## src/rtl/frm_invert.sv

```systemverilog
// Output-side dark-mode pixel stage: fades RGB colour inversion in and out across frames
// using a blend factor that only moves on the vertical-sync falling edge.
module frm_invert #(
  parameter int unsigned FW   = 4,
  parameter int unsigned STEP = 2
) (
  input  logic        clk_i,
  input  logic        rst_i,
  input  logic        vs_i,
  input  logic        hs_i,
  input  logic        de_i,
  input  logic [23:0] data_i,
  input  logic        rx_i,
  output logic        vs_o,
  output logic        hs_o,
  output logic        de_o,
  output logic [23:0] data_o,
  output logic [1:0]  state_o
);

  localparam int unsigned AW   = FW + 1;
  localparam int unsigned FULL = 32'(1) << FW;
  localparam int unsigned DW   = 10;
  localparam int unsigned PW   = DW + AW + 1;
  localparam int unsigned YW   = PW + 1;

  typedef enum logic [1:0] {
    S_IDLE     = 2'd0,
    S_FADE_IN  = 2'd1,
    S_ON       = 2'd2,
    S_FADE_OUT = 2'd3
  } state_t;

  state_t          state_q, state_d;
  logic [AW-1:0]   alpha_q, alpha_d;
  logic [AW-1:0]   alpha_up, alpha_dn;
  logic [31:0]     a_plus;
  logic            vs_q;
  logic            fe;

  logic            vs_s1_q, hs_s1_q, de_s1_q;
  logic [23:0]     c_q;
  logic [2:0][PW-1:0] p_q, p_d;
  logic [23:0]     y_d;

  logic [7:0]          c1;
  logic signed [DW-1:0] d1;
  logic signed [AW:0]  a_s;
  logic signed [PW-1:0] sh;
  logic signed [YW-1:0] y;

  // Frame edge: vs falling; the frame buffer freezes rx_i on this same event.
  assign fe      = vs_q & ~vs_i;
  assign state_o = state_q;

  always_ff @(posedge clk_i) begin
    if (rst_i) begin
      state_q <= S_IDLE;
      alpha_q <= '0;
      vs_q    <= 1'b0;
    end else begin
      state_q <= state_d;
      alpha_q <= alpha_d;
      vs_q    <= vs_i;
    end
  end

  // Fade FSM: alpha moves by STEP per frame, saturating at 0 and FULL.
  always_comb begin
    state_d  = state_q;
    alpha_d  = alpha_q;
    a_plus   = 32'(alpha_q) + STEP;
    alpha_up = (a_plus >= FULL) ? AW'(FULL) : AW'(a_plus);
    alpha_dn = (32'(alpha_q) <= STEP) ? '0 : AW'(32'(alpha_q) - STEP);
    if (fe) begin
      case (state_q)
        S_IDLE: begin
          if (rx_i) begin
            state_d = S_FADE_IN;
            alpha_d = alpha_up;
          end
        end
        S_FADE_IN: begin
          if (rx_i) begin
            alpha_d = alpha_up;
            state_d = (32'(alpha_up) == FULL) ? S_ON : S_FADE_IN;
          end else begin
            alpha_d = alpha_dn;
            state_d = S_FADE_OUT;
          end
        end
        S_ON: begin
          if (!rx_i) begin
            alpha_d = alpha_dn;
            state_d = S_FADE_OUT;
          end
        end
        S_FADE_OUT: begin
          if (!rx_i) begin
            alpha_d = alpha_dn;
            state_d = (alpha_dn == '0) ? S_IDLE : S_FADE_OUT;
          end else begin
            alpha_d = alpha_up;
            state_d = S_FADE_IN;
          end
        end
        default: begin
          state_d = S_IDLE;
          alpha_d = '0;
        end
      endcase
    end
  end

  // Stage 1: p = (255 - 2c) * alpha per channel, using the alpha current at entry.
  always_comb begin
    p_d = '0;
    c1  = '0;
    d1  = '0;
    a_s = $signed({1'b0, alpha_q});
    for (int i = 0; i < 3; i++) begin
      c1     = data_i[8*i +: 8];
      d1     = $signed(10'd255 - {1'b0, c1, 1'b0});
      p_d[i] = PW'(PW'(d1) * PW'(a_s));
    end
  end

  // Stage 2: y = c + floor(p / 2**FW), clamped to a byte.
  always_comb begin
    y_d = '0;
    sh  = '0;
    y   = '0;
    for (int i = 0; i < 3; i++) begin
      sh = $signed(p_q[i]) >>> FW;
      y  = YW'($signed({1'b0, c_q[8*i +: 8]})) + YW'(sh);
      if (y[YW-1]) begin
        y_d[8*i +: 8] = 8'h00;
      end else if (|y[YW-2:8]) begin
        y_d[8*i +: 8] = 8'hFF;
      end else begin
        y_d[8*i +: 8] = y[7:0];
      end
    end
  end

  always_ff @(posedge clk_i) begin
    if (rst_i) begin
      vs_s1_q <= 1'b0;
      hs_s1_q <= 1'b0;
      de_s1_q <= 1'b0;
      c_q     <= '0;
      p_q     <= '0;
      vs_o    <= 1'b0;
      hs_o    <= 1'b0;
      de_o    <= 1'b0;
      data_o  <= '0;
    end else begin
      vs_s1_q <= vs_i;
      hs_s1_q <= hs_i;
      de_s1_q <= de_i;
      c_q     <= data_i;
      p_q     <= p_d;
      vs_o    <= vs_s1_q;
      hs_o    <= hs_s1_q;
      de_o    <= de_s1_q;
      data_o  <= y_d;
    end
  end

endmodule
```

## config.mk

```make
export PLATFORM = ihp-sg13g2
export DESIGN_NAME = frm_invert
export DESIGN_NICKNAME = d
export VERILOG_FILES = /design/src/rtl/frm_invert.sv
export SDC_FILE = /design/constraint.sdc
export NUM_CORES = 1
export LEC_CHECK = 0
export BUFFER_PORTS_ARGS = -buffer_cell sg13g2_buf_2
export CAP_MARGIN = 15
export CORE_MARGIN = 17
export CORE_UTILIZATION = 30
export CTS_BUF_LIST = sg13g2_buf_8
export DETAILED_ROUTE_END_ITERATION = 10
export GPL_TIMING_DRIVEN = 0
export SLEW_MARGIN = 15
export SYNTH_ARGS = -nofsm -noshare
export SYNTH_HDL_FRONTEND = slang
export SYNTH_SLANG_ARGS = --single-unit
```

## constraint.sdc

```tcl
create_clock -name clk_i -period 2.3 [get_ports clk_i]
set_clock_uncertainty 0.15 [all_clocks]
set_input_delay 0 -clock clk_i [delete_from_list [all_inputs] [get_ports clk_i]]
set_output_delay 0 -clock clk_i [all_outputs]
set_load 0.05 [all_outputs]
```

## ihp-sg13g2_excerpts/config.mk

```make
# Excerpt of ihp-sg13g2/config.mk
# A value set with ?= is a default, which the design's own settings replace.
export DONT_USE_CELLS += \
sg13g2_lgcp_1 \
sg13g2_sighold \
sg13g2_slgcp_1 \
sg13g2_dfrbp_2
export MIN_ROUTING_LAYER    ?= Metal2
export MAX_ROUTING_LAYER    ?= Metal5
```

## ihp-sg13g2_excerpts/tech.lef

```lef
# Excerpt of ihp-sg13g2/lef/sg13g2_tech.lef
LAYER Metal1
  TYPE ROUTING ;
  DIRECTION HORIZONTAL ;
  PITCH 0.42 ;
  WIDTH 0.16 ;
END Metal1
LAYER Metal2
  TYPE ROUTING ;
  DIRECTION VERTICAL ;
  PITCH 0.48 ;
  WIDTH 0.20 ;
END Metal2
LAYER Metal3
  TYPE ROUTING ;
  DIRECTION HORIZONTAL ;
  PITCH 0.42 ;
  WIDTH 0.20 ;
END Metal3
LAYER Metal4
  TYPE ROUTING ;
  DIRECTION VERTICAL ;
  PITCH 0.48 ;
  WIDTH 0.20 ;
END Metal4
LAYER Metal5
  TYPE ROUTING ;
  DIRECTION HORIZONTAL ;
  PITCH 0.42 ;
  WIDTH 0.20 ;
END Metal5
# Excerpt of ihp-sg13g2/lef/sg13g2_stdcell.lef
SITE CoreSite
  CLASS CORE ;
  SIZE 0.48 BY 3.78 ;
END CoreSite
```

## ihp-sg13g2_excerpts/setRC.tcl

```tcl
# Excerpt of ihp-sg13g2/setRC.tcl
# kohm/um and pF/um, for estimates until the routed wires are extracted.
set_layer_rc -layer Metal2 -resistance 2.53519E-03 -capacitance 1.69121E-04
set_layer_rc -layer Metal3 -resistance 1.54329E-03 -capacitance 1.82832E-04
set_layer_rc -layer Metal4 -resistance 6.31424E-04 -capacitance 1.66454E-04
set_layer_rc -layer Metal5 -resistance 6.84051E-04 -capacitance 8.57431E-05
set_wire_rc -signal -resistance 2.07259E-03 -capacitance 1.73072E-04
set_wire_rc -clock -resistance 2.48603E-03 -capacitance 1.44812E-04
```

## ihp-sg13g2_excerpts/cells.lib

```liberty
/* Parts of the Liberty data used for synthesis and timing (excerpt, values as in the source).
   Cells: for some kinds of gate, the type with the most total area after synthesis (run 1). It also
   covers part of the worst setup path after layout (run 1). Delay tables are given for some arcs of
   that path. Of an arc's conditions, only those that set its delay on the path are kept. The other
   tables are samples, cut to their first index points. Other cells, attributes and tables are
   omitted. */
/* ihp-sg13g2/lib/sg13g2_stdcell_typ_1p20V_25C.lib */
library (sg13g2_stdcell_typ_1p20V_25C) {
  delay_model : table_lookup;
  capacitive_load_unit (1,pf);
  leakage_power_unit : "1pW";
  time_unit : "1ns";
  voltage_unit : "1V";
  nom_temperature : 25;
  nom_voltage : 1.2;
  operating_conditions (sg13g2_stdcell_typ_1p20V_25C) {
    process : 1;
    temperature : 25;
    voltage : 1.2;
  }
  lu_table_template (TIMING_DELAY_7x7ds1) {
    variable_1 : input_net_transition;
    variable_2 : total_output_net_capacitance;
  }
  power_lut_template (passive_POWER_7x1ds1) {
    variable_1 : input_transition_time;
  }
  cell (sg13g2_a21o_1) {
    area : 12.7008;
    pin (X) {
      direction : "output";
      function : "((A1*A2)+B1)";
      max_capacitance : 0.3;
      timing () {
        related_pin : "A2";
        timing_sense : positive_unate;
        timing_type : combinational;
        when : "!B1";
        cell_rise (TIMING_DELAY_7x7ds1) {
          index_1 ("0.0186, 0.0966, 0.174, 0.3294, 0.6408, 1.263, 2.5074");
          index_2 ("0.001, 0.0234, 0.039, 0.0648, 0.108, 0.18, 0.3");
          values ( \
            "0.0846909, 0.155278, 0.199183, 0.271057, 0.390935, 0.59023, 0.922085", \
            "0.117911, 0.188922, 0.232824, 0.304773, 0.424575, 0.62442, 0.95584", \
            "0.142171, 0.214277, 0.258252, 0.330322, 0.450171, 0.649512, 0.981379", \
            "0.17877, 0.252846, 0.296815, 0.3688, 0.488619, 0.687889, 1.01985", \
            "0.232075, 0.311295, 0.355585, 0.427341, 0.546953, 0.74658, 1.07855", \
            "0.304253, 0.394796, 0.439326, 0.510855, 0.629981, 0.829792, 1.16153", \
            "0.400099, 0.509819, 0.556676, 0.629451, 0.749362, 0.949057, 1.28164" \
          );
        }
      }
    }
    pin (A1) {
      direction : "input";
      capacitance : 0.00271758;
    }
    pin (A2) {
      direction : "input";
      capacitance : 0.00280734;
    }
    pin (B1) {
      direction : "input";
      capacitance : 0.00263163;
    }
  }
  cell (sg13g2_a21oi_1) {
    area : 9.072;
    cell_leakage_power : 114.477;
    pin (Y) {
      direction : "output";
      function : "!((A1*A2)+B1)";
      max_capacitance : 0.3;
    }
    pin (A1) {
      direction : "input";
      capacitance : 0.00301392;
    }
    pin (A2) {
      direction : "input";
      capacitance : 0.00304949;
    }
    pin (B1) {
      direction : "input";
      capacitance : 0.00287829;
    }
  }
  cell (sg13g2_dfrbpq_1) {
    area : 48.9888;
    cell_leakage_power : 510.516;
    pin (Q) {
      direction : "output";
      function : "IQ";
      max_capacitance : 0.3;
    }
    pin (CLK) {
      direction : "input";
      capacitance : 0.00276968;
      internal_power () {
        rise_power (passive_POWER_7x1ds1) {
          index_1 ("0.0186, 0.0966, 0.174");
          values ( \
            "0.0110468, 0.0106605, 0.0106869" \
          );
        }
      }
    }
    pin (D) {
      direction : "input";
      capacitance : 0.00141962;
    }
    pin (RESET_B) {
      direction : "input";
      capacitance : 0.00508666;
    }
    ff (IQ,IQN) {
      clear : "RESET_B'";
      clocked_on : "CLK";
      next_state : "D";
    }
  }
  cell (sg13g2_mux2_1) {
    area : 18.144;
    pin (X) {
      direction : "output";
      function : "(!S*A0)+(S*A1)";
      max_capacitance : 0.3;
      timing () {
        related_pin : "S";
        timing_sense : negative_unate;
        timing_type : combinational;
        when : "(A0 * !A1)";
        cell_fall (TIMING_DELAY_7x7ds1) {
          index_1 ("0.0186, 0.0966, 0.174, 0.3294, 0.6408, 1.263, 2.5074");
          index_2 ("0.001, 0.0234, 0.039, 0.0648, 0.108, 0.18, 0.3");
          values ( \
            "0.138607, 0.204684, 0.240811, 0.299048, 0.395457, 0.555442, 0.821987", \
            "0.171992, 0.237997, 0.274246, 0.332492, 0.428918, 0.58914, 0.855724", \
            "0.193266, 0.259153, 0.295551, 0.353757, 0.450214, 0.610351, 0.876965", \
            "0.223782, 0.289763, 0.326061, 0.384371, 0.480781, 0.640974, 0.90745", \
            "0.268417, 0.334422, 0.370815, 0.429111, 0.525507, 0.685743, 0.952196", \
            "0.330238, 0.396961, 0.433315, 0.491585, 0.588106, 0.748273, 1.01484", \
            "0.412935, 0.481315, 0.517845, 0.576458, 0.672935, 0.833431, 1.0999" \
          );
        }
      }
    }
    pin (A0) {
      direction : "input";
      capacitance : 0.00278055;
    }
    pin (A1) {
      direction : "input";
      capacitance : 0.00288461;
    }
    pin (S) {
      direction : "input";
      capacitance : 0.00505031;
    }
  }
  cell (sg13g2_nor2_1) {
    area : 7.2576;
    cell_leakage_power : 82.9235;
    pin (Y) {
      direction : "output";
      function : "!(A+B)";
      max_capacitance : 0.3;
    }
    pin (A) {
      direction : "input";
      capacitance : 0.00304068;
    }
    pin (B) {
      direction : "input";
      capacitance : 0.00291906;
    }
  }
  cell (sg13g2_o21ai_1) {
    area : 9.072;
    cell_leakage_power : 126.64;
    pin (Y) {
      direction : "output";
      function : "!((A1+A2)*B1)";
      max_capacitance : 0.3;
      timing () {
        related_pin : "A1";
        timing_sense : negative_unate;
        timing_type : combinational;
        cell_rise (TIMING_DELAY_7x7ds1) {
          index_1 ("0.0186, 0.0966, 0.174, 0.3294, 0.6408, 1.263, 2.5074");
          index_2 ("0.001, 0.0234, 0.039, 0.0648, 0.108, 0.18, 0.3");
          values ( \
            "0.0668415, 0.223627, 0.330984, 0.508018, 0.804765, 1.29807, 2.12143", \
            "0.0953483, 0.256032, 0.363672, 0.540956, 0.837477, 1.33134, 2.15476", \
            "0.113884, 0.283765, 0.391799, 0.569293, 0.86581, 1.36012, 2.18272", \
            "0.14018, 0.334521, 0.447091, 0.626565, 0.923634, 1.41808, 2.24234", \
            "0.177062, 0.419033, 0.545726, 0.737104, 1.04045, 1.5361, 2.35958", \
            "0.230108, 0.545586, 0.69841, 0.92049, 1.25197, 1.76604, 2.59242", \
            "0.311662, 0.729801, 0.929623, 1.20332, 1.59581, 2.17108, 3.04503" \
          );
        }
      }
    }
    pin (A1) {
      direction : "input";
      capacitance : 0.00337155;
    }
    pin (A2) {
      direction : "input";
      capacitance : 0.0033406;
    }
    pin (B1) {
      direction : "input";
      capacitance : 0.00320963;
    }
  }
  cell (sg13g2_xnor2_1) {
    area : 14.5152;
    cell_leakage_power : 194.767;
    pin (Y) {
      direction : "output";
      function : "!(A^B)";
      max_capacitance : 0.3;
    }
    pin (A) {
      direction : "input";
      capacitance : 0.00562179;
    }
    pin (B) {
      direction : "input";
      capacitance : 0.00508831;
    }
  }
}
```

; After elaboration in Yosys (flattened, before gate mapping)
; Cells that the tools add are included.
[totals]
reg_bits = 109
input_bits = 30
[op_classes]
n_addsub = 8
multipliers = 3
n_lt_le_gt_ge = 2
n_eq_ne = 6
n_mux = 16
n_bitwise = 2
reduce_logical = 10
[op_table]
columns = op, n
row1 = 10-bit by 6-bit multiplier with 16-bit output, 3
row2 = 9-bit by 12-bit adder with 13-bit output, 3
row3 = 8-bit by 9-bit subtractor with 10-bit output (first input constant), 3
row4 = 5-bit 2-to-1 mux, 5
row5 = 8-bit 2-to-1 mux, 3
row6 = 8-bit OR reduction, 3
row7 = 5-bit one-hot mux with 3 select lines, 1
row8 = 2-bit 2-to-1 mux, 6
row9 = 2-bit one-hot mux with 4 select lines, 1
row10 = 2-bit OR reduction, 4
row11 = 5-bit by 2-bit adder with 6-bit output (second input constant), 1
row12 = 6-bit by 5-bit >= comparator with 1-bit output (second input constant), 1
row13 = 5-bit == test (second input constant), 1
row14 = 5-bit by 2-bit <= comparator with 1-bit output (second input constant), 1
row15 = 5-bit zero test, 1
row16 = 5-bit by 2-bit subtractor with 5-bit output (second input constant), 1
row17 = 2-bit == test (second input constant), 2
row18 = 2-bit != test (second input constant), 2
row19 = 3-bit AND reduction, 1
row20 = 2-bit by 1-bit == test with 1-bit output (second input constant), 1
row21 = 2-bit zero test, 1
row22 = 1-bit bitwise AND, 1
row23 = 1-bit NOT, 1

; Longest topological paths before layout
; Gate-level depths: netlist (run 1).
[depth]
ltp_word = 7
mapped_depth = 16
ltp_nobuf = 13

; Least setup slack after synthesis (run 1)
; OpenSTA, ideal clock, no wires.
[synth_timing]
kind = flip-flop to flip-flop
from = register alpha_q[1]
to = register p_q[10] (netlist name)
setup_time_ns = 0.122
arrival_ns = 1.951
slack_ns = 0.077
stages_incl_launch_ff = 16
n_path_buf = 2
period_less_slack_ns = 2.223
path_cell_list = dfrbpq_1 buf_8 buf_4 nor2b_1 xor2_1 xnor2_1 xnor2_1 xnor2_1 xnor2_1 and3_1 and2_1 a221oi_1 nor4_1 a21oi_1 xnor2_1 nor2_1
[synth_between]
elab_chain_len = 1
[synth_rtl]
columns = item, line_no
row1 = start: declaration, 35  ; logic [AW-1:0] alpha_q, alpha_d;
row2 = start signal: assignment, 63  ; alpha_q <= alpha_d;
row3 = 10-bit by 6-bit multiplier with 16-bit output, 124  ; p_d[i] = PW'(PW'(d1) * PW'(a_s));
row4 = end signal: assignment, 162  ; p_q <= p_d;
row5 = end: declaration, 43  ; logic [2:0][PW-1:0] p_q, p_d;
; No other way between the ends.
; A chain may end at the register's enable or synchronous reset.

; Worst setup path in the final report (run 1)
[layout_timing]
from = register alpha_q[0]
to = register p_q[27] (netlist name)
; The elaborated chain is that of the path after synthesis.

; Use of the excerpt's cells after synthesis (run 1)
[synth_cells_by_type]
columns = cell, n, area_um2
row1 = dfrbpq_1, 91, 4458.0
row2 = xnor2_1, 154, 2235.3
row3 = nor2_1, 165, 1197.5
row4 = a21oi_1, 122, 1106.8
row5 = o21ai_1, 120, 1088.6
row6 = a21o_1, 42, 533.4
row7 = mux2_1, 13, 235.9
row8 = types not in the excerpt (27), 667, 6145.7
row9 = total, 1374, 17001.2

; Slew, load and delay along the final worst setup path (run 1)
; With extracted wires. A load is pins plus wire; the timer also models wire resistance, so a delay can differ from the table's value at that load.
[layout_path_start]
kind = flip-flop to flip-flop
launch_clk_at_ns = 0.2399
[layout_path_arcs]
columns = cell, arc, edge_in_out, input_wire_delay_ns, in_slew_ns, fanout, load_pF, arc_delay_ns
row1 = dfrbpq_2, CLK->Q, rise->rise, 0.0000, 0.0331, 3, 0.0231, 0.2089
row2 = buf_1, A->X, rise->rise, 0.0004, 0.0587, 1, 0.0090, 0.0903
row3 = nand2b_2, B->Y, rise->fall, 0.0002, 0.0462, 4, 0.0270, 0.0963
row4 = xnor2_1, A->Y, fall->rise, 0.0005, 0.0934, 5, 0.0258, 0.2309
row5 = mux2_1, S->X, rise->fall, 0.0002, 0.2342, 1, 0.0041, 0.2141
row6 = o21ai_1, A2->Y, fall->rise, 0.0000, 0.0383, 2, 0.0138, 0.1571
row7 = a21o_1, A2->X, rise->rise, 0.0002, 0.1662, 2, 0.0110, 0.1719
row8 = buf_1, A->X, rise->rise, 0.0002, 0.0592, 1, 0.0040, 0.0759
row9 = a21oi_1, A2->Y, rise->fall, 0.0000, 0.0275, 2, 0.0114, 0.0912
row10 = a221oi_1, C1->Y, fall->rise, 0.0002, 0.0834, 2, 0.0106, 0.1575
row11 = nor3_2, B->Y, rise->fall, 0.0001, 0.1952, 2, 0.0102, 0.0906
row12 = o21ai_1, A2->Y, fall->rise, 0.0001, 0.0586, 3, 0.0139, 0.1661
row13 = a21oi_1, A2->Y, rise->fall, 0.0002, 0.1680, 1, 0.0038, 0.1046
row14 = o21ai_1, A1->Y, fall->rise, 0.0000, 0.0663, 2, 0.0095, 0.1447
row15 = nand3_1, B->Y, rise->fall, 0.0001, 0.1294, 1, 0.0081, 0.1340
row16 = a21oi_2, A2->Y, fall->rise, 0.0001, 0.0975, 1, 0.0031, 0.0853
[layout_capture]
arrival_ns = 2.4617
required_time_ns = 2.2595
slack_ns = -0.2022

==> results of run 1 <==
## logic make-up (layout without fill, tap and decap cells)
group | Yosys count | in the layout | share of synthesized area [%]
and+or+nand+nor | 595 | 595 | 29.5
xor gates and xnor gates | 199 | 199 | 17.0
muxes | 13 | 13 | 1.39
AOI/OAI and AO/OA | 336 | 336 | 19.6
DFF | 91 | 91 | 26.2
other | 1 | 91 | 0.0427
buffers and inverters | 139 | 461 | 6.24
## power breakdown
part,internal (W),total [W],switching [W]
clock,0.000545,0.000971,0.000424
sequential,0.00227,0.00231,0.0000317
combinational,0.000479,0.00109,0.000612
total,0.00330,0.00437,0.00107
## synthesized netlist by cell type, types with 3 or more instances
library cell  count
nor2b_2           3
nor4_1            3
nand3b_1         14
buf_2             8
a221oi_1         11
a22oi_1          40
nor2_1          165
a21oi_1         122
mux2_1           13
and3_1            6
o21ai_1         120
buf_1            74
xor2_1           45
buf_8             4
a21o_1           42
nand2b_1         64
xnor2_1         154
or3_1             3
nand3_1          48
or2_1            23
buf_4             3
dfrbpq_1         91
nor2b_1          65
inv_1            48
nand4_1           9
and2_1           35
nor3_1           36
nand2_1         118
## placed cells by master (no fill, tap or decap), drive strengths merged
cell type and count:
nand3 48, or4 2, o21ai 120, nand2 119
and2 35, nor4 3, xor2 45, mux2 13
nand4 9, a21oi 123, a22oi 40, a21o 42
or3 3, buf 395, dfrbpq 91, tiehi 91
and3 6, nor3 36, or2 23, nand3b 14
nand2b 64, a221oi 11, xnor2 154, nor2b 68
dlygate4sd3 12, nor2 165, inv 54
## sequential cells by signal, summed over array words and instances (netlist names)
register  cells
p_q          30
de_o          1
c_q          24
hs_o          1
vs_o          1
state_o       2
data_o       24
alpha_q       5
hs_s1_q       1
de_s1_q       1
vs_s1_q       1
## critical path, stage by stage (launching register included)
cell and delay (ns):
dfrbpq_2 0.21, buf_1 0.09, nand2b_2 0.10, xnor2_1 0.23, mux2_1 0.21, o21ai_1 0.16
a21o_1 0.17, buf_1 0.08, a21oi_1 0.09, a221oi_1 0.16, nor3_2 0.09, o21ai_1 0.17
a21oi_1 0.10, o21ai_1 0.14, nand3_1 0.13, a21oi_2 0.09
## per-layer routing
metal	wire length, um	up-vias	GRT usage (%)	part of all wire, %
Metal2	23500	4941	20.0	51
Metal3	18000	622	11.4	39
Metal1	-	5388	-	-
Metal5	202	-	0.0794	0.44
Metal4	4330	24	0.480	9.4
## through the flow
stage | worst slack (ns) | hold slack (ns) | TNS, ns | instance area (um2) | cells
6_report | -0.202 | 0.0462 | -1.94 | 21800 | 1786
5_1_grt | -0.414 | 0.0553 | -4.62 | 21800 | 1786
4_1_cts | -0.109 | 0.0235 | -0.545 | 21000 | 1723
3_5_place_dp | -1.45 | 0.0110 | -32.14 | 18500 | 1573
3_3_place_gp | -0.721 | 0.00502 | -10.84 | 18100 | 1508
2_1_floorplan | 0.0766 | -0.0599 | 0 | 17700 | 1464
## repair_timing
item,CTS,global route
hold buffers,12,0
endpoints found under the hold margin,14,0
pin swaps,100,95
resized for setup,180,68
endpoints found under the setup margin,38,44
setup buffers,119,71
## layout make-up
type                    instances  area, um2  area share (%)
clock inverters                 5       27.2           0.125
inverters                      49        292            1.34
repair buffers                305       3130            14.3
tie cells                      91        660            3.02
flip-flops and latches         91       4470            20.5
clock buffers                  17        401            1.84
plain buffers                  85       1010            4.60
multi-input cells            1143      11900            54.3
## worst max path at each step
stage / startpoint / end / depth (start not counted)
after floorplan: alpha_q[1] / p_q[10] / 15
after global placement: alpha_q[3] / p_q[44] / 16
after detailed placement: alpha_q[3] / p_q[12] / 20
after CTS: alpha_q[2] / p_q[27] / 17
after global routing: alpha_q[0] / p_q[27] / 14
final: alpha_q[0] / p_q[27] / 15
==> results.ini, run 1 <==
[status]
outcome=finished, violations left
violations=max-fanout violations, negative setup slack

[pwr]
ir_drop_mv=3.60
leakage_nw=2240
powerDensity_nw_per_um2=200
power_w=0.00437

[worst_setup_path]
endpoint_kind=flip-flop
worstRegToRegCells=15
r2r_start=alpha_q[0]
r2r_slack_ns=-0.20
path_max_fanout=5
critPathKind=flip-flop to flip-flop
worstPathArrival_ns=2.46
crit_path_start_kind=flip-flop
r2r-end=p_q[27]
cp.required_ns=2.26

[routing]
drt_iter0_drc=871
wl_per_cell_um=25.8
vias_per_cell=6.15
routed_wirelength_mm=46.1
postRouteAntennaNets=0
dr.pass1.iters=4
drc=0
vias=10975

[die]
tap_cells=0
die-area_um2=74000
die_w_um=272
die-height_um=272
start_util_pct=30.5
ioPinCount=59
coreArea_um2=55700
rows=62

[sta]
finalSetupViolCount=14
drv_fanout=1
max_freq_mhz=400
report.final.slew_viol_count=0
timing.final.crit_share_pct=109
slew_headroom_pct=86.0
timing.final.crit_period_ns=2.50
rsz0062_at_grt=true
finalHoldViolations=0
setup_slack_ns=-0.202
worst_slew_pin_slew_ns=0.350

[cts]
clock_path_buffers=2
clock-root-buffer=buf_8
worstSkewPairLatency_ns=0.24
cts_tree=done
cts_sinks=91
numCtsBuffers=17
clk_pin_slew_worst_paths_ns=0.03
htreeDepth=4

[synth]
synth.cell_area_um2=17000
synth.distinct_cells=34
yosysTopAreaCell=dfrbpq_1
netlist.area_leader.share_pct=26.2
synthFlopType=dfrbpq_1
avgSynthCellArea_um2=12.4
yosysWarnings=1
ys_ff_latch=91
seq_area_frac_synth_pct=26.2
synthCells=1374
synthTopCellsByArea=dfrbpq_1, xnor2_1, nor2_1, a21oi_1, o21ai_1

[grt]
grt_overflow=0
grt_pass1_wl_mm=67.3
grt_pass1_vias=9987
antenna_found_initial=0
grt_max_degree=17
grt_usage_pct=7.77

[min_path]
hold_class=primary input to flip-flop
min_from=rst_i
whs_path_depth=5
hold_end=data_o[22]

[cells_and_area]
nets=1813
utilization_pct=39.2
fillers=3586
drive_gt1_share_pct=14.3
area_growth_pct=28.4
n_antenna_cell=0

[place]
place_congestion=0.456
dp_hpwl_mm=33.5
port_buffers=44

[flow_run]
drv_cap=0

(Power assumes the default switching activity.)
==> run 2, diff against run 1 <==
CELL_PAD_IN_SITES_DETAIL_PLACEMENT = 1   (was unset)
CELL_PAD_IN_SITES_GLOBAL_PLACEMENT = 2   (was unset)
PLACE_DENSITY_LB_ADDON = 0.1   (was unset)
RECOVER_POWER = 25   (was unset)
==> results.ini, run 2 (synthesized netlist as in run 1, its figures left out) <==
[die]
die-height_um=272
coreArea_um2=55700
rows=62
ioPinCount=59
die-area_um2=74000
die_w_um=272
start_util_pct=30.5
tap_cells=0

[cells_and_area]
largest_register_ffs=30
reg_top3=p_q: 30 flops, c_q: 24 flops, data_o: 24 flops
largest-register=p_q
n_antenna_cell=0
final-instance-count-excl-fill=1791
final_area_um2=22100
final_common_cell=buf_1
drive_gt1_share_pct=13.8
mostFrequentLayoutCells=buf_1, xnor2_1, nor2_1
nets=1818
area_growth_pct=30.1
utilization_pct=39.7

[worst_setup_path]
endpoint_kind=flip-flop
crit_path_start_kind=flip-flop
cp.buffers_inverters=7
worstPathArrival_ns=2.51
cp_cell_sequence=buf_8, buf_16, buf_16, buf_1, buf_8, nand2b_1, xor2_1, xnor2_1, xnor2_1, xnor2_1, xnor2_1, or2_1, buf_1, o21ai_1, buf_2, a21oi_1, o21ai_1, a21o_1, a21oi_1
critPathKind=flip-flop to flip-flop
cp_common_cell=xnor2_1
cp_slowest_stage_delay_ns=0.19
crit_family=XOR/XNOR gates
path_max_fanout=5
cp_slowest_cell=dfrbpq_1
cp.required_ns=2.26

[sta]
finalSetupViolCount=15
finalSetupTns_ns=-2.65
drv_fanout=1
max_freq_mhz=393
worst_slew_pin_slew_ns=0.425
timing.final.crit_period_ns=2.55
slew_headroom_pct=83.0
report.final.slew_viol_count=0
rsz0062_at_grt=true
setup_slack_ns=-0.246
finalHoldViolations=0
whs_ns=0.0718
timing.final.crit_share_pct=111

[grt]
grt_pass1_wl_mm=76.1
antenna_found_initial=0
grt_max_degree=17
grt_overflow=0
grt_usage_pct=9.08
grt_pass1_vias=10590

[cts]
clk_pin_slew_worst_paths_ns=0.03
worstSkewPairLatency_ns=0.25
cts_tree=done
cts_sinks=91
htreeDepth=4
clock-root-buffer=buf_8
numCtsBuffers=17
clock_path_buffers=2

[routing]
wl_per_cell_um=29.0
drt_iter0_drc=542
dr_wl_metal4_mm=1.52
routed_wirelength_mm=52.0
postRouteAntennaNets=0
vias_per_cell=5.75
dr.pass1.iters=4
drc=0
dr_wl_metal3_mm=22.8
wirelength_metal2_mm=27.7
vias=10296

[place]
port_buffers=44
dp.cells=1573
placed_cell_area_um2=18500
dp_hpwl_mm=40.0
place_congestion=0.457

[pwr]
leakage_nw=2050
powerDensity_nw_per_um2=200
ir_drop_mv=4.01

[status]
outcome=finished, violations left
violations=max-fanout violations, negative setup slack

[flow_run]
drv_cap=0

[min_path]
hold_class=primary input to flip-flop

run 2: cell types whose count changed in the layout (fill, tap and decap cells not counted), moves of 5 or more:
cell,change
buf_4,-5
nand2b_2,-6
nand2b_1,+6
buf_8,+5
buf_2,-18
buf_1,+19
buf_16,+6
run 2: worst register-to-register path: stages, from the launching register on:
cell and delay (ns):
dfrbpq_1 0.19, buf_8 0.08, buf_16 0.08, buf_16 0.07, buf_1 0.09, buf_8 0.09
nand2b_1 0.10, xor2_1 0.14, xnor2_1 0.19, xnor2_1 0.19, xnor2_1 0.12, xnor2_1 0.12
or2_1 0.12, buf_1 0.09, o21ai_1 0.05, buf_2 0.12, a21oi_1 0.08, o21ai_1 0.15
a21o_1 0.14, a21oi_1 0.05
run 2: per-stage QoR:
stage	setup WS, ns	power (W)
after detailed placement	-1.75	0.00322
after global placement	-1.02	0.00317
after CTS	-0.249	0.00444
final	-0.246	0.00443
after global routing	-0.434	0.00465
after floorplan	0.0766	0.00295
run 2: repair_timing:
item	4_1_cts	5_1_grt
setup endpoints to repair	58	48
gates resized for setup	210	71
hold buffers	9	1
endpoints found under the hold margin	11	7
setup buffers	137	63
pin swaps	98	93
run 2: final cells by class:
cell class,count,area (um2)
Multi-Input combinational cell,1143,11900
Buffer,85,1140
Clock buffer,17,401
Clock inverter,5,27.2
Sequential cell,91,4460
Timing Repair Buffer,310,3250
Tie cell,91,660
Inverter,49,287
Fill cell,4189,33600
run 2: final timing paths:
check / from / endpoint / slack (ns) / depth (start not counted)
worst max-delay path: alpha_q[1] / p_q[27] / -0.25 / 19
worst min-delay path: data_i[23] / c_q[23] / 0.07 / 4
worst max register to register: alpha_q[1] / p_q[27] / -0.25 / 19
worst min register to register: de_s1_q / de_o / 0.11 / 1
run 2: metal layers:
layer   up-vias  share of wire (%)  global-route usage [%]
Metal5        -                  0                       0
Metal4        0                2.9                   0.208
Metal3      175                 44                    14.9
Metal2     4719                 53                    21.9
Metal1     5402                  -                       -
run 2: power breakdown:
group          internal, W  switching [W]
sequential         0.00227      0.0000317
clock             0.000546       0.000477
combinational     0.000477       0.000624
==> run 3, diff against run 2 <==
SKIP_CTS_REPAIR_TIMING = 1   (was unset)
==> results.ini, run 3 (synthesized netlist as in run 1, its figures left out) <==
[pwr]
seq_power_share_pct=52.4
ir_drop_mv=4.05
swShare_pct=25.4
comb_power_share_pct=24.4
leakage_nw=2080
p_int_w=0.00328
powerDensity_nw_per_um2=204
power.switching_w=0.00112
p_clk_share_pct=23.3

[cells_and_area]
reg_top3=p_q: 30 flops, c_q: 24 flops, data_o: 24 flops
final_common_cell=buf_1
final_area_um2=21600
nets=1770
multi_input_area_um2=11900
largest-register=p_q
seqCellArea_um2=4460
fillers=4193
largest_register_ffs=30
area_growth_pct=26.8
drive_gt1_share_pct=12.9
mostFrequentLayoutCells=buf_1, xnor2_1, nor2_1

[status]
violations=max-fanout violations, negative setup slack
outcome=finished, violations left

[grt]
grt_max_degree=17
grt_overflow=0
grt_pass1_vias=9998
grt_usage_pct=8.64
antenna_found_initial=0
grt_pass1_wl_mm=72.0

[place]
port_buffers=44
placed_cell_area_um2=18500
dpl_worst_slack_ns=-1.75
dp_hpwl_mm=40.0
place_congestion=0.457

[worst_setup_path]
cp.required_ns=2.26
endpoint_kind=flip-flop
worstPathArrival_ns=2.53
crit_path_start_kind=flip-flop
path_max_fanout=8
critPathKind=flip-flop to flip-flop

[cts]
worstSkewPairLatency_ns=0.25
htreeDepth=4
numCtsBuffers=17
cts_sinks=91
clock_path_buffers=2
cts_tree=done
clock-root-buffer=buf_8
clk_pin_slew_worst_paths_ns=0.04

[routing]
drc=0
drt_iter0_drc=544
postRouteAntennaNets=0
routed_wirelength_mm=50.9
wl_per_cell_um=29.2
dr.pass1.iters=4
vias=10190
vias_per_cell=5.84

[die]
die-area_um2=74000
die_w_um=272
die-height_um=272
ioPinCount=59
start_util_pct=30.5
tap_cells=0
coreArea_um2=55700
rows=62

[sta]
drv_fanout=1
worst_slew_pin_slew_ns=0.414
finalHoldViolations=0
report.final.slew_viol_count=0
max_freq_mhz=389
timing.final.crit_share_pct=112
rsz0062_at_grt=true
slew_headroom_pct=83.5
timing.final.crit_period_ns=2.57
setup_slack_ns=-0.271
finalSetupViolCount=15

[min_path]
hold_class=primary input to flip-flop

[flow_run]
drv_cap=0

## run 3: power by group through the flow
stage	combinational [W]	clock, W	sequential, W
4_1_cts	0.000897	0.00107	0.00230
3_5_place_dp	0.000893	0	0.00233
6_report	0.00107	0.00102	0.00230
3_3_place_gp	0.000846	0	0.00232
2_1_floorplan	0.000552	0	0.00240
5_1_grt	0.00117	0.00114	0.00231
## run 3: routing by layer
layer   vias to the layer above  track usage, %  routed length [um]
Metal1                     5306               -                   -
Metal2                     4702            20.3               27000
Metal3                      171            14.7               22500
Metal4                       11           0.139                1260
Metal5                        -               0                 149
## run 3: path summary, 6_finish.rpt
path	startpoint	endpoint	slack, ns	cells past startpoint
max reg2reg	alpha_q[2]	p_q[27]	-0.27	17
min	rx_i	alpha_q[4]	0.008	5
max	alpha_q[2]	p_q[27]	-0.27	17
min reg2reg	de_s1_q	de_o	0.11	1
## run 3: area by class of cell
type | count | area share [%]
Antenna cell | 1 | 0.0252
Buffer | 87 | 5.12
Clock buffer | 17 | 1.86
Clock inverter | 5 | 0.126
Inverter | 49 | 1.35
Multi-Input combinational cell | 1143 | 55.0
Sequential cell | 91 | 20.7
Tie cell | 91 | 3.06
Timing Repair Buffer | 260 | 12.7
## run 3: through the flow
step / setup TNS [ns] / util (%) / hold WS [ns] / std cells / power, W
6_report: -2.32 / 38.7 / 0.00845 / 1744 / 0.00440
4_1_cts: -44.67 / 34.0 / -0.283 / 1595 / 0.00427
5_1_grt: -5.54 / 38.7 / 0.0108 / 1743 / 0.00461
3_5_place_dp: -43.59 / 33.3 / 0.00551 / 1573 / 0.00322
3_3_place_gp: -17.11 / 32.4 / 0.00295 / 1508 / 0.00317
2_1_floorplan: 0 / - / -0.0599 / 1464 / 0.00295
## run 3: critical path, stage by stage, from the launching register on
cell	delay, ns
dfrbpq_2	0.21
buf_16	0.09
buf_8	0.08
buf_4	0.13
nand2_2	0.09
nor3_2	0.14
nor3_1	0.06
a221oi_1	0.15
xnor2_1	0.19
nand3_1	0.15
a221oi_1	0.17
buf_2	0.12
nor3_2	0.04
o21ai_1	0.18
a21oi_1	0.12
o21ai_1	0.16
a21o_1	0.14
a21oi_1	0.05
